[src/rtl/mem_pkg.sv]
// Shared definitions for the MEM pipeline stage: funct3 codes, write-back
// select encodings, the canonical NOP, FSM states and the MEM/WB slot layout.
package mem_pkg;

    typedef enum logic [2:0] {
        F3_LB  = 3'b000,
        F3_LH  = 3'b001,
        F3_LW  = 3'b010,
        F3_LBU = 3'b100,
        F3_LHU = 3'b101
    } load_f3_e;

    typedef enum logic [2:0] {
        F3_SB = 3'b000,
        F3_SH = 3'b001,
        F3_SW = 3'b010
    } store_f3_e;

    typedef enum logic [1:0] {
        WB_SEL_MEM = 2'd0,
        WB_SEL_ALU = 2'd1,
        WB_SEL_PC4 = 2'd2
    } wb_sel_e;

    localparam logic [31:0] NOP_INST = 32'h0000_0013;

    typedef enum logic {
        IDLE = 1'b0,
        REQ  = 1'b1
    } state_e;

    typedef enum logic [1:0] {
        SZ_BYTE,
        SZ_HALF,
        SZ_WORD
    } size_e;

    typedef struct packed {
        logic        valid;
        logic        regwen;
        logic [1:0]  wbsel;
        logic [31:0] alu;
        logic [31:0] pc_four;
        logic [31:0] mem;
        logic [31:0] inst;
    } wb_slot_t;

    localparam wb_slot_t BUBBLE = '{
        valid:   1'b0,
        regwen:  1'b0,
        wbsel:   2'b00,
        alu:     32'h0,
        pc_four: 32'h0,
        mem:     32'h0,
        inst:    NOP_INST
    };

    // Unlisted funct3 codes fall through to word access.
    function automatic size_e access_size(input logic [2:0] funct3, input logic is_load);
        size_e sz;
        sz = SZ_WORD;
        if (funct3 == F3_SB)
            sz = SZ_BYTE;
        else if (funct3 == F3_SH)
            sz = SZ_HALF;
        else if (is_load && funct3 == F3_LBU)
            sz = SZ_BYTE;
        else if (is_load && funct3 == F3_LHU)
            sz = SZ_HALF;
        return sz;
    endfunction

endpackage

[src/rtl/lsu_align.sv]
// Combinational lane logic: store byte-enables / replicated write data, and
// load lane selection with sign or zero extension.
module lsu_align
    import mem_pkg::*;
(
    input  logic [2:0]  st_funct3,
    input  logic [1:0]  st_addr_lo,
    input  logic [31:0] st_data,
    output logic [3:0]  st_be,
    output logic [31:0] st_wdata,
    input  logic [2:0]  ld_funct3,
    input  logic [1:0]  ld_addr_lo,
    input  logic [31:0] ld_rdata,
    output logic [31:0] ld_data
);

    logic [7:0]  lane_byte;
    logic [15:0] lane_half;
    logic        ld_signed;

    // NOTE: every output of a combinational block gets a default first, so no path leaves it unassigned and no latch is inferred.
    always_comb begin
        st_be    = 4'b1111;
        st_wdata = st_data;
        case (access_size(st_funct3, 1'b0))
            SZ_BYTE: begin
                st_be    = 4'b0001 << st_addr_lo;
                st_wdata = {4{st_data[7:0]}};
            end
            SZ_HALF: begin
                st_be    = 4'b0011 << {st_addr_lo[1], 1'b0};
                st_wdata = {2{st_data[15:0]}};
            end
            default: ;
        endcase
    end

    always_comb begin
        lane_byte = ld_rdata[{ld_addr_lo, 3'b000} +: 8];
        lane_half = ld_addr_lo[1] ? ld_rdata[31:16] : ld_rdata[15:0];
        ld_signed = (ld_funct3 == F3_LB) || (ld_funct3 == F3_LH);
        ld_data   = ld_rdata;
        case (access_size(ld_funct3, 1'b1))
            SZ_BYTE: ld_data = {{24{ld_signed & lane_byte[7]}}, lane_byte};
            SZ_HALF: ld_data = {{16{ld_signed & lane_half[15]}}, lane_half};
            default: ;
        endcase
    end

endmodule

[src/rtl/mem_stage.sv]
// MEM pipeline stage: issues one data-memory transaction per load/store and
// loads the MEM/WB register. Optional misalignment trap: MEM_MISALIGN_TRAP_EN.
module mem_stage
    import mem_pkg::*;
(
    input  logic        i_clk,
    input  logic        i_rst_n,
    input  logic        ex_valid,
    input  logic [31:0] ALU,
    input  logic [31:0] rs2_data,
    input  logic [31:0] PC_four,
    input  logic [31:0] instMEM,
    input  logic        mem_rd,
    input  logic        mem_wr,
    input  logic [1:0]  WBSel,
    input  logic        RegWEn,
    input  logic        flush,
    output logic        dmem_req,
    output logic        dmem_we,
    output logic [31:0] dmem_addr,
    output logic [31:0] dmem_wdata,
    output logic [3:0]  dmem_be,
    input  logic [31:0] dmem_rdata,
    input  logic        dmem_ack,
    output logic        mem_stall,
    output logic        misalign,
    output logic        wb_valid,
    output logic [31:0] wb_ALU,
    output logic [31:0] wb_PC_four,
    output logic [31:0] wb_Mem,
    output logic [31:0] wb_inst,
    output logic [1:0]  wb_WBSel,
    output logic        wb_RegWEn
);

    state_e      state_q, state_d;
    logic        req_q, req_d;
    logic        we_q, we_d;
    logic [3:0]  be_q, be_d;
    logic [31:0] addr_q, addr_d;
    logic [31:0] wdata_q, wdata_d;
    wb_slot_t    wb_q, wb_d;
    wb_slot_t    cap_q, cap_d;
    logic [2:0]  cap_f3_q, cap_f3_d;
    logic [1:0]  cap_lo_q, cap_lo_d;
    logic        cap_load_q, cap_load_d;

    logic [2:0]  funct3;
    logic        mem_op;
    logic        trap;
    logic        stall_c;
    logic [3:0]  st_be;
    logic [31:0] st_wdata;
    logic [31:0] ld_data;
    wb_slot_t    slot;

    assign funct3 = instMEM[14:12];
    assign mem_op = mem_rd | mem_wr;

    lsu_align u_lsu_align (
        .st_funct3  (funct3),
        .st_addr_lo (ALU[1:0]),
        .st_data    (rs2_data),
        .st_be      (st_be),
        .st_wdata   (st_wdata),
        .ld_funct3  (cap_f3_q),
        .ld_addr_lo (cap_lo_q),
        .ld_rdata   (dmem_rdata),
        .ld_data    (ld_data)
    );

`ifdef MEM_MISALIGN_TRAP_EN
    size_e trap_sz;
    logic  misalign_q, misalign_d;

    assign trap_sz = access_size(funct3, ~mem_wr);
    assign trap    = ex_valid & mem_op & ~flush &
                     (((trap_sz == SZ_HALF) & ALU[0]) | ((trap_sz == SZ_WORD) & (|ALU[1:0])));
    assign misalign_d = (state_q == IDLE) & trap;

    always_ff @(posedge i_clk) begin
        if (!i_rst_n)
            misalign_q <= 1'b0;
        else
            misalign_q <= misalign_d;
    end

    assign misalign = misalign_q;
`else
    assign trap     = 1'b0;
    assign misalign = 1'b0;
`endif

    always_comb begin
        slot         = BUBBLE;
        slot.valid   = 1'b1;
        slot.regwen  = RegWEn;
        slot.wbsel   = WBSel;
        slot.alu     = ALU;
        slot.pc_four = PC_four;
        slot.inst    = instMEM;
    end

    always_comb begin
        state_d    = state_q;
        req_d      = req_q;
        we_d       = we_q;
        be_d       = be_q;
        addr_d     = addr_q;
        wdata_d    = wdata_q;
        cap_d      = cap_q;
        cap_f3_d   = cap_f3_q;
        cap_lo_d   = cap_lo_q;
        cap_load_d = cap_load_q;
        wb_d       = BUBBLE;
        stall_c    = 1'b0;

        unique case (state_q)
            IDLE: begin
                if (ex_valid && !flush && !trap) begin
                    if (mem_op) begin
                        state_d    = REQ;
                        req_d      = 1'b1;
                        we_d       = mem_wr;
                        be_d       = mem_wr ? st_be : 4'b1111;
                        addr_d     = {ALU[31:2], 2'b00};
                        wdata_d    = mem_wr ? st_wdata : 32'h0;
                        cap_d      = slot;
                        cap_f3_d   = funct3;
                        cap_lo_d   = ALU[1:0];
                        cap_load_d = ~mem_wr;
                        stall_c    = 1'b1;
                    end else begin
                        wb_d = slot;
                    end
                end
            end
            REQ: begin
                // A flush here only kills the slot; the bus cycle must still finish.
                if (flush)
                    cap_d.valid = 1'b0;
                if (dmem_ack) begin
                    wb_d       = cap_q;
                    wb_d.valid = cap_q.valid & ~flush;
                    wb_d.mem   = cap_load_q ? ld_data : 32'h0;
                    req_d      = 1'b0;
                    state_d    = IDLE;
                end else begin
                    stall_c = 1'b1;
                end
            end
        endcase

        if (!wb_d.valid)
            wb_d = BUBBLE;
    end

    // NOTE: state registers use non-blocking assignments so every flop samples pre-edge values regardless of statement order.
    always_ff @(posedge i_clk) begin
        if (!i_rst_n) begin
            state_q    <= IDLE;
            req_q      <= 1'b0;
            we_q       <= 1'b0;
            be_q       <= 4'b0000;
            addr_q     <= 32'h0;
            wdata_q    <= 32'h0;
            wb_q       <= BUBBLE;
            cap_q      <= BUBBLE;
            cap_f3_q   <= 3'b000;
            cap_lo_q   <= 2'b00;
            cap_load_q <= 1'b0;
        end else begin
            state_q    <= state_d;
            req_q      <= req_d;
            we_q       <= we_d;
            be_q       <= be_d;
            addr_q     <= addr_d;
            wdata_q    <= wdata_d;
            wb_q       <= wb_d;
            cap_q      <= cap_d;
            cap_f3_q   <= cap_f3_d;
            cap_lo_q   <= cap_lo_d;
            cap_load_q <= cap_load_d;
        end
    end

    assign mem_stall  = stall_c & i_rst_n;
    assign dmem_req   = req_q;
    assign dmem_we    = we_q;
    assign dmem_be    = be_q;
    assign dmem_addr  = addr_q;
    assign dmem_wdata = wdata_q;
    assign wb_valid   = wb_q.valid;
    assign wb_RegWEn  = wb_q.regwen & wb_q.valid;
    assign wb_WBSel   = wb_q.wbsel;
    assign wb_ALU     = wb_q.alu;
    assign wb_PC_four = wb_q.pc_four;
    assign wb_Mem     = wb_q.mem;
    assign wb_inst    = wb_q.inst;

endmodule

[config.mk]
export PLATFORM = asap7
export DESIGN_NAME = mem_stage
export DESIGN_NICKNAME = d
export VERILOG_FILES = /design/src/rtl/mem_pkg.sv /design/src/rtl/lsu_align.sv /design/src/rtl/mem_stage.sv
export SDC_FILE = /design/constraint.sdc
export NUM_CORES = 1
export LEC_CHECK = 0
export BUFFER_PORTS_ARGS = -buffer_cell BUFx2_ASAP7_75t_R
export CAP_MARGIN = 20
export CORE_ASPECT_RATIO = 0.8
export CORE_MARGIN = 2
export CORE_UTILIZATION = 45
export CORNER = BC
export DETAILED_ROUTE_END_ITERATION = 10
export PLACE_DENSITY = 0.72
export SETUP_SLACK_MARGIN = 30.0
export SKIP_CTS_REPAIR_TIMING = 1
export SYNTH_ARGS = -nofsm -noshare
export SYNTH_HDL_FRONTEND = slang
export SYNTH_SLANG_ARGS = --single-unit
[constraint.sdc]
# times in ps, capacitances in fF
create_clock -name i_clk -period 420 [get_ports i_clk]
set_input_delay 42 -clock i_clk [delete_from_list [all_inputs] [get_ports i_clk]]
set_output_delay 42 -clock i_clk [all_outputs]
set_load 5 [all_outputs]
Word level (Yosys, flattened, before mapping)
Cells that the tools add are included.
- register bits after elaboration: 307
- memories: 0
- bits in latches: 0
- logic and storage cells: 85
- ROM bits: 0
- memory bits (writable): 0
- equal/unequal tests: 10
- mux-type cells: 30
- shift-type cells: 3
- reduce and logical (&&, ||, !) cells: 11
- div/mod/pow operators: 0
- multipliers: 0
- magnitude comparators: 0
- $add $sub $neg: 0
- bitwise operators: 9
- operator list (operator ; count):
    two-way mux 132 bit ; 6
    case mux 132 bit (2 select lines) ; 1
    case mux 32 bit (2 select lines) ; 2
    two-way mux 32 bit ; 2
    variable part select 32 x 6 -> 8 bit ; 1
    two-way mux 16 bit ; 1
    two-way mux 2 bit ; 6
    AND reduction 3 bit ; 3
    != test 2 bit, second input constant ; 4
    case mux 4 bit (2 select lines) ; 1
    two-way mux 1 bit ; 7
    equality test 3 x 1 -> 1 bit, second input constant ; 2
    equality test 3 bit, second input constant ; 2
    logical NOT 3 bit ; 2
    case mux 1 bit (2 select lines) ; 3
    AND 1 bit ; 5
    equality test 2 x 1 -> 1 bit, second input constant ; 2
    logical NOT 2 bit ; 2
    two-way mux 4 bit ; 1
    left shift 1 x 2 -> 4 bit, first input constant ; 1
    left shift 2 x 2 -> 4 bit, first input constant ; 1
    inverter 1 bit ; 3
    AND reduction 2 bit ; 1
    logical AND 1 bit ; 1
    other kinds (3) ; 3

Longest topological paths before layout
- depth in word-level cells: 11
- mapped depth: 7
- depth with buffers taken out: 4

By module
A second synthesis with hierarchy kept.
- cell total of the unflattened synthesis: 1768
- area, all modules: 212.562 um2
- modules (own cells, without submodules) (module ; instances ; area an instance (um2) ; cells each):
    mem_stage ; 1 ; 195.212 ; 1579
    lsu_align ; 1 ; 17.350 ; 189

Worst setup path before layout
No wires, ideal clock.
- kind: register to register
- from: reg cap_q[97] (netlist name)
- to: reg wb_q, in the netlist wb_Mem[14]
- buffers on the path: 2
- arrival time: 175.2 ps
- period minus slack after synthesis: 190.4 ps
- cell stages (with the launch flop): 7
- path slack: 229.6 ps
- path through: DFFHQNx1 INVx2 BUFx3 AO21x1 AND5x2 BUFx4f OA31x2
- RTL lines (what ; RTL line ; text):
    end signal, assigned ; mem_stage.sv:179 ; wb_q <= wb_d;
    end, declared ; mem_stage.sv:42 ; wb_slot_t wb_q, wb_d;

Final worst setup path
- from: reg state_q
- to: reg cap_q[125] (netlist name)
- cells in the longest elaborated chain, start to end: 2
- ends and longest elaborated chain (what ; RTL line ; text):
    start, declared ; mem_stage.sv:36 ; state_e state_q, state_d;
    start signal, assigned ; mem_stage.sv:173 ; state_q <= state_d;
    inverter 1 bit (no line) ; -- ;
    AND reduction 3 bit (no line) ; -- ;
    end signal, assigned ; mem_stage.sv:180 ; cap_q <= cap_d;
    end, declared ; mem_stage.sv:43 ; wb_slot_t cap_q, cap_d;
No other way between the ends.
A chain may end at the register's enable or synchronous reset.

==> load_flow_metrics.sql <==
INSERT INTO impl_metrics (metric_group, metric, value, unit) VALUES
('finish', 'areaGrowthSynthToFinish', '16.2', '%'),
('min_path', 'worst_hold_path.num_cells', '3', ''),
('clock_network', 'source_to_sink_clock_delay_at_the_later_pin_of_the_worst_skew_pair', '64', 'ps'),
('timing', 'setup_viol', '0', ''),
('logic_synthesis', 'post_synth_fa_ha_maj_area_fraction', '0', '%'),
('floorplan', 'placementRows', '64', ''),
('setup_path', 'worst-endpoint-required', '481', 'ps'),
('drt', 'detailedRoute.firstIterationViolations', '397', ''),
('logic_synthesis', 'async_reset_ff_share', '0', '%'),
('timing', 'fin_worst_skew', '5.70', 'ps'),
('setup_path', 'worstPathArrival', '353', 'ps'),
('setup_path', 'worst_path_most_repeated_cell', 'BUFx6f_ASAP7_75t_R', ''),
('drt', 'detail_route.first_pass.iterations', '4', ''),
('finish', 'final_cell_count_no_fill', '1772', ''),
('timing', 'final.period_utilization', '69.5', '%'),
('placement', 'routabilityCongestion', '0.567', ''),
('pwr', 'p_int', '1.59', 'mW'),
('logic_synthesis', 'synth.lib_cells_used.distinct', '33', ''),
('logic_synthesis', 'most_frequently_used_flop_master_after_synthesis', 'DFFHQNx1_ASAP7_75t_R', ''),
('logic_synthesis', 'synthesized_area_fraction_occupied_by_xor_and_xnor_cells', '0', '%'),
('pwr', 'sequentialPowerShare', '49.3', '%'),
('logic_synthesis', 'yosysWarningCount', '1', ''),
('timing', 'setup_tns', '0', 'ps'),
('clock_network', 'cts_num_sinks', '272', ''),
('placement', 'port_buffers', '370', ''),
('setup_path', 'timing.rr.end', 'cap_q[125]$_SDFFE_PN0P_', ''),
('logic_synthesis', 'post_synth.cell_area_avg', '0.125', 'um^2'),
('setup_path', 'worst_r2r_path_depth', '6', ''),
('setup_path', 'critical_path.slowest_cell', 'OR3x2_ASAP7_75t_R', ''),
('clock_network', 'clock_tree_from_tritoncts', 'built', ''),
('drt', 'finalWirelength', '4450', 'um'),
('run', 'cap_viol_max_count', '0', ''),
('logic_synthesis', 'synth_comb_area_leader', 'compound AO/OA/AOI/OAI gates', ''),
('status', 'status', 'finished clean', ''),
('pwr', 'finalPower', '2.10', 'mW'),
('min_path', 'hold_path.class', 'in -> reg', ''),
('logic_synthesis', 'synth_seq_area_share', '45.9', '%'),
('floorplan', 'die_w', '25.9', 'um'),
('grt', 'grt_max_degree', '174', ''),
('finish', 'post-route-util', '53.2', '%'),
('grt', 'wire_length_of_the_first_global_routing_pass', '6320', 'um'),
('drt', 'route.detailed.drc', '0', ''),
('pwr', 'switching_share', '24.1', '%'),
('floorplan', 'floorplan.die_area', '557', 'um^2'),
('logic_synthesis', 'netlist_instances', '1377', ''),
('timing', 'slack_of_the_critical_path', '128', 'ps'),
('pwr', 'leakage', '132', 'nW'),
('drt', 'routed_via_density', '7.24', ''),
('finish', 'fillerInstances', '1869', ''),
('timing', 'timing.fmax', '3.43', 'GHz'),
('setup_path', 'start_kind', 'flip-flop', ''),
('timing', 'worst-slew-pin-transition', '260', 'ps'),
('placement', 'dp_cells', '1628', ''),
('clock_network', 'cts_max_path_buffers', '3', ''),
('drt', 'overall_via_count_from_detail_route', '12800', ''),
('pwr', 'switching_power', '506', 'uW'),
('logic_synthesis', 'most_frequently_used_cell_type_in_the_post_synthesis_netlist', 'INVx1_ASAP7_75t_R', ''),
('timing', 'min_period', '292', 'ps'),
('floorplan', 'core_region_area', '377', 'um^2'),
('setup_path', 'path_cells', 'NAND2x2 > OR3x2 > BUFx6f > BUFx6f > OR2x2 > OA211x2', ''),
('finish', 'num-nets-final', '1806', ''),
('drt', 'antenna_violating_nets_post_route', '0', ''),
('pwr', 'clkPwrFrac', '36.3', '%'),
('placement', 'detailedPlace.worstSlack', '121', 'ps'),
('setup_path', 'timing.critical_path.slowest_cell_delay', '57', 'ps'),
('logic_synthesis', 'synth_compound_area_share', '24.0', '%'),
('logic_synthesis', 'simple_gate_share_of_the_synthesized_area', '11.9', '%'),
('drt', 'detail_route.wl_per_cell', '2.51', 'um'),
('timing', 'timing_hold_violations_final', '0', ''),
('timing', 'unrepaired_setup_endpoints_after_global_routing', 'no', ''),
('logic_synthesis', 'synth_top_cells_by_area', 'DFFHQNx1_ASAP7_75t_R, BUFx2_ASAP7_75t_R, AO32x1_ASAP7_75t_R', '');
-- power by group through the flow --
stage | sequential (mW) | clock, mW | combinational [mW]
4_1_cts | 1.04 | 0.770 | 0.275
5_1_grt | 1.03 | 0.795 | 0.314
3_5_place_dp | 1.07 | 0 | 0.274
3_3_place_gp | 1.07 | 0 | 0.272
6_report | 1.03 | 0.762 | 0.302
2_1_floorplan | 1.06 | 0 | 0.214
-- per-layer routing --
metal,part of all wire (%),wire length [um],track usage [%],vias to the layer above
M1,-,-,-,4902
M2,36,1590,19.1,6716
M3,43,1920,15.4,957
M4,15,657,5.89,257
M5,6.5,288,3.31,2
M6,0,0,0,0
M7,0,0,0,-
-- registers in the layout, indices dropped and copies added (netlist names) --
signal	flops
wb_Mem	32
wb_ALU	32
dmem_req	1
wb_PC_four	32
dmem_be	4
cap_load_q	1
wb_q	1
wb_inst	32
wb_WBSel	2
dmem_wdata	32
state_q	1
cap_q	100
wb_valid	1
dmem_we	1
-- worst max-delay path by stage --
stage	startpoint	end	slack [ps]	cells past startpoint
5_1_grt	state_q$_SDFF_PN0_	wb_PC_four[15]$_SDFF_PN0_	126	5
4_1_cts	state_q$_SDFF_PN0_	wb_ALU[11]$_SDFF_PN0_	142	5
3_5_place_dp	mem_wr	cap_q[125]$_SDFFE_PN0P_	121	7
2_1_floorplan	cap_q[97]$_SDFFE_PN0P_	wb_Mem[14]$_SDFF_PN0_	230	6
3_3_place_gp	mem_wr	cap_q[125]$_SDFFE_PN0P_	124	7
6_report	state_q$_SDFF_PN0_	cap_q[125]$_SDFFE_PN0P_	128	6
-- logic make-up after synthesis --
kind of cell	after synthesis
simple gates	228
flops	272
other cells	1
buf+inv	534
compound gates	342
-- placed cells by master (no fill, tap or decap), types with 4 or more instances in the layout --
cell	n
OA21x2_ASAP7_75t_R	23
NOR2x1_ASAP7_75t_R	6
BUFx6f_ASAP7_75t_R	6
BUFx16f_ASAP7_75t_R	12
AND2x2_ASAP7_75t_R	93
AO32x1_ASAP7_75t_R	120
OR2x2_ASAP7_75t_R	100
BUFx3_ASAP7_75t_R	5
AND4x1_ASAP7_75t_R	4
DFFHQNx1_ASAP7_75t_R	272
AO222x2_ASAP7_75t_R	7
AO21x1_ASAP7_75t_R	42
OA211x2_ASAP7_75t_R	109
INVx1_ASAP7_75t_R	274
NAND2x1_ASAP7_75t_R	7
AND3x1_ASAP7_75t_R	4
BUFx2_ASAP7_75t_R	492
OR4x1_ASAP7_75t_R	4
AO22x1_ASAP7_75t_R	8
OA31x2_ASAP7_75t_R	24
-- worst max-delay path, delay by kind of cell (launching register included) --
kind | cells | cell delay [ps]
simple gates | 3 | 92
flops | 1 | 53
buf+inv | 2 | 68
compound gates | 1 | 25
-- area by class of cell --
| class | count | area, um^2 | area share (%) |
|---|---|---|---|
| clock buffers | 24 | 6.33 | 3.15 |
| clock inverters | 1 | 0.0729 | 0.0363 |
| tie cells | 3 | 0.131 | 0.0654 |
| well taps | 128 | 3.73 | 1.86 |
| repair buffers | 499 | 36.9 | 18.4 |
| multi-input cells | 570 | 62.2 | 31.0 |
| flip-flops and latches | 272 | 79.3 | 39.5 |
| inverters | 275 | 12.0 | 6.00 |
(Power assumes the default switching activity.)
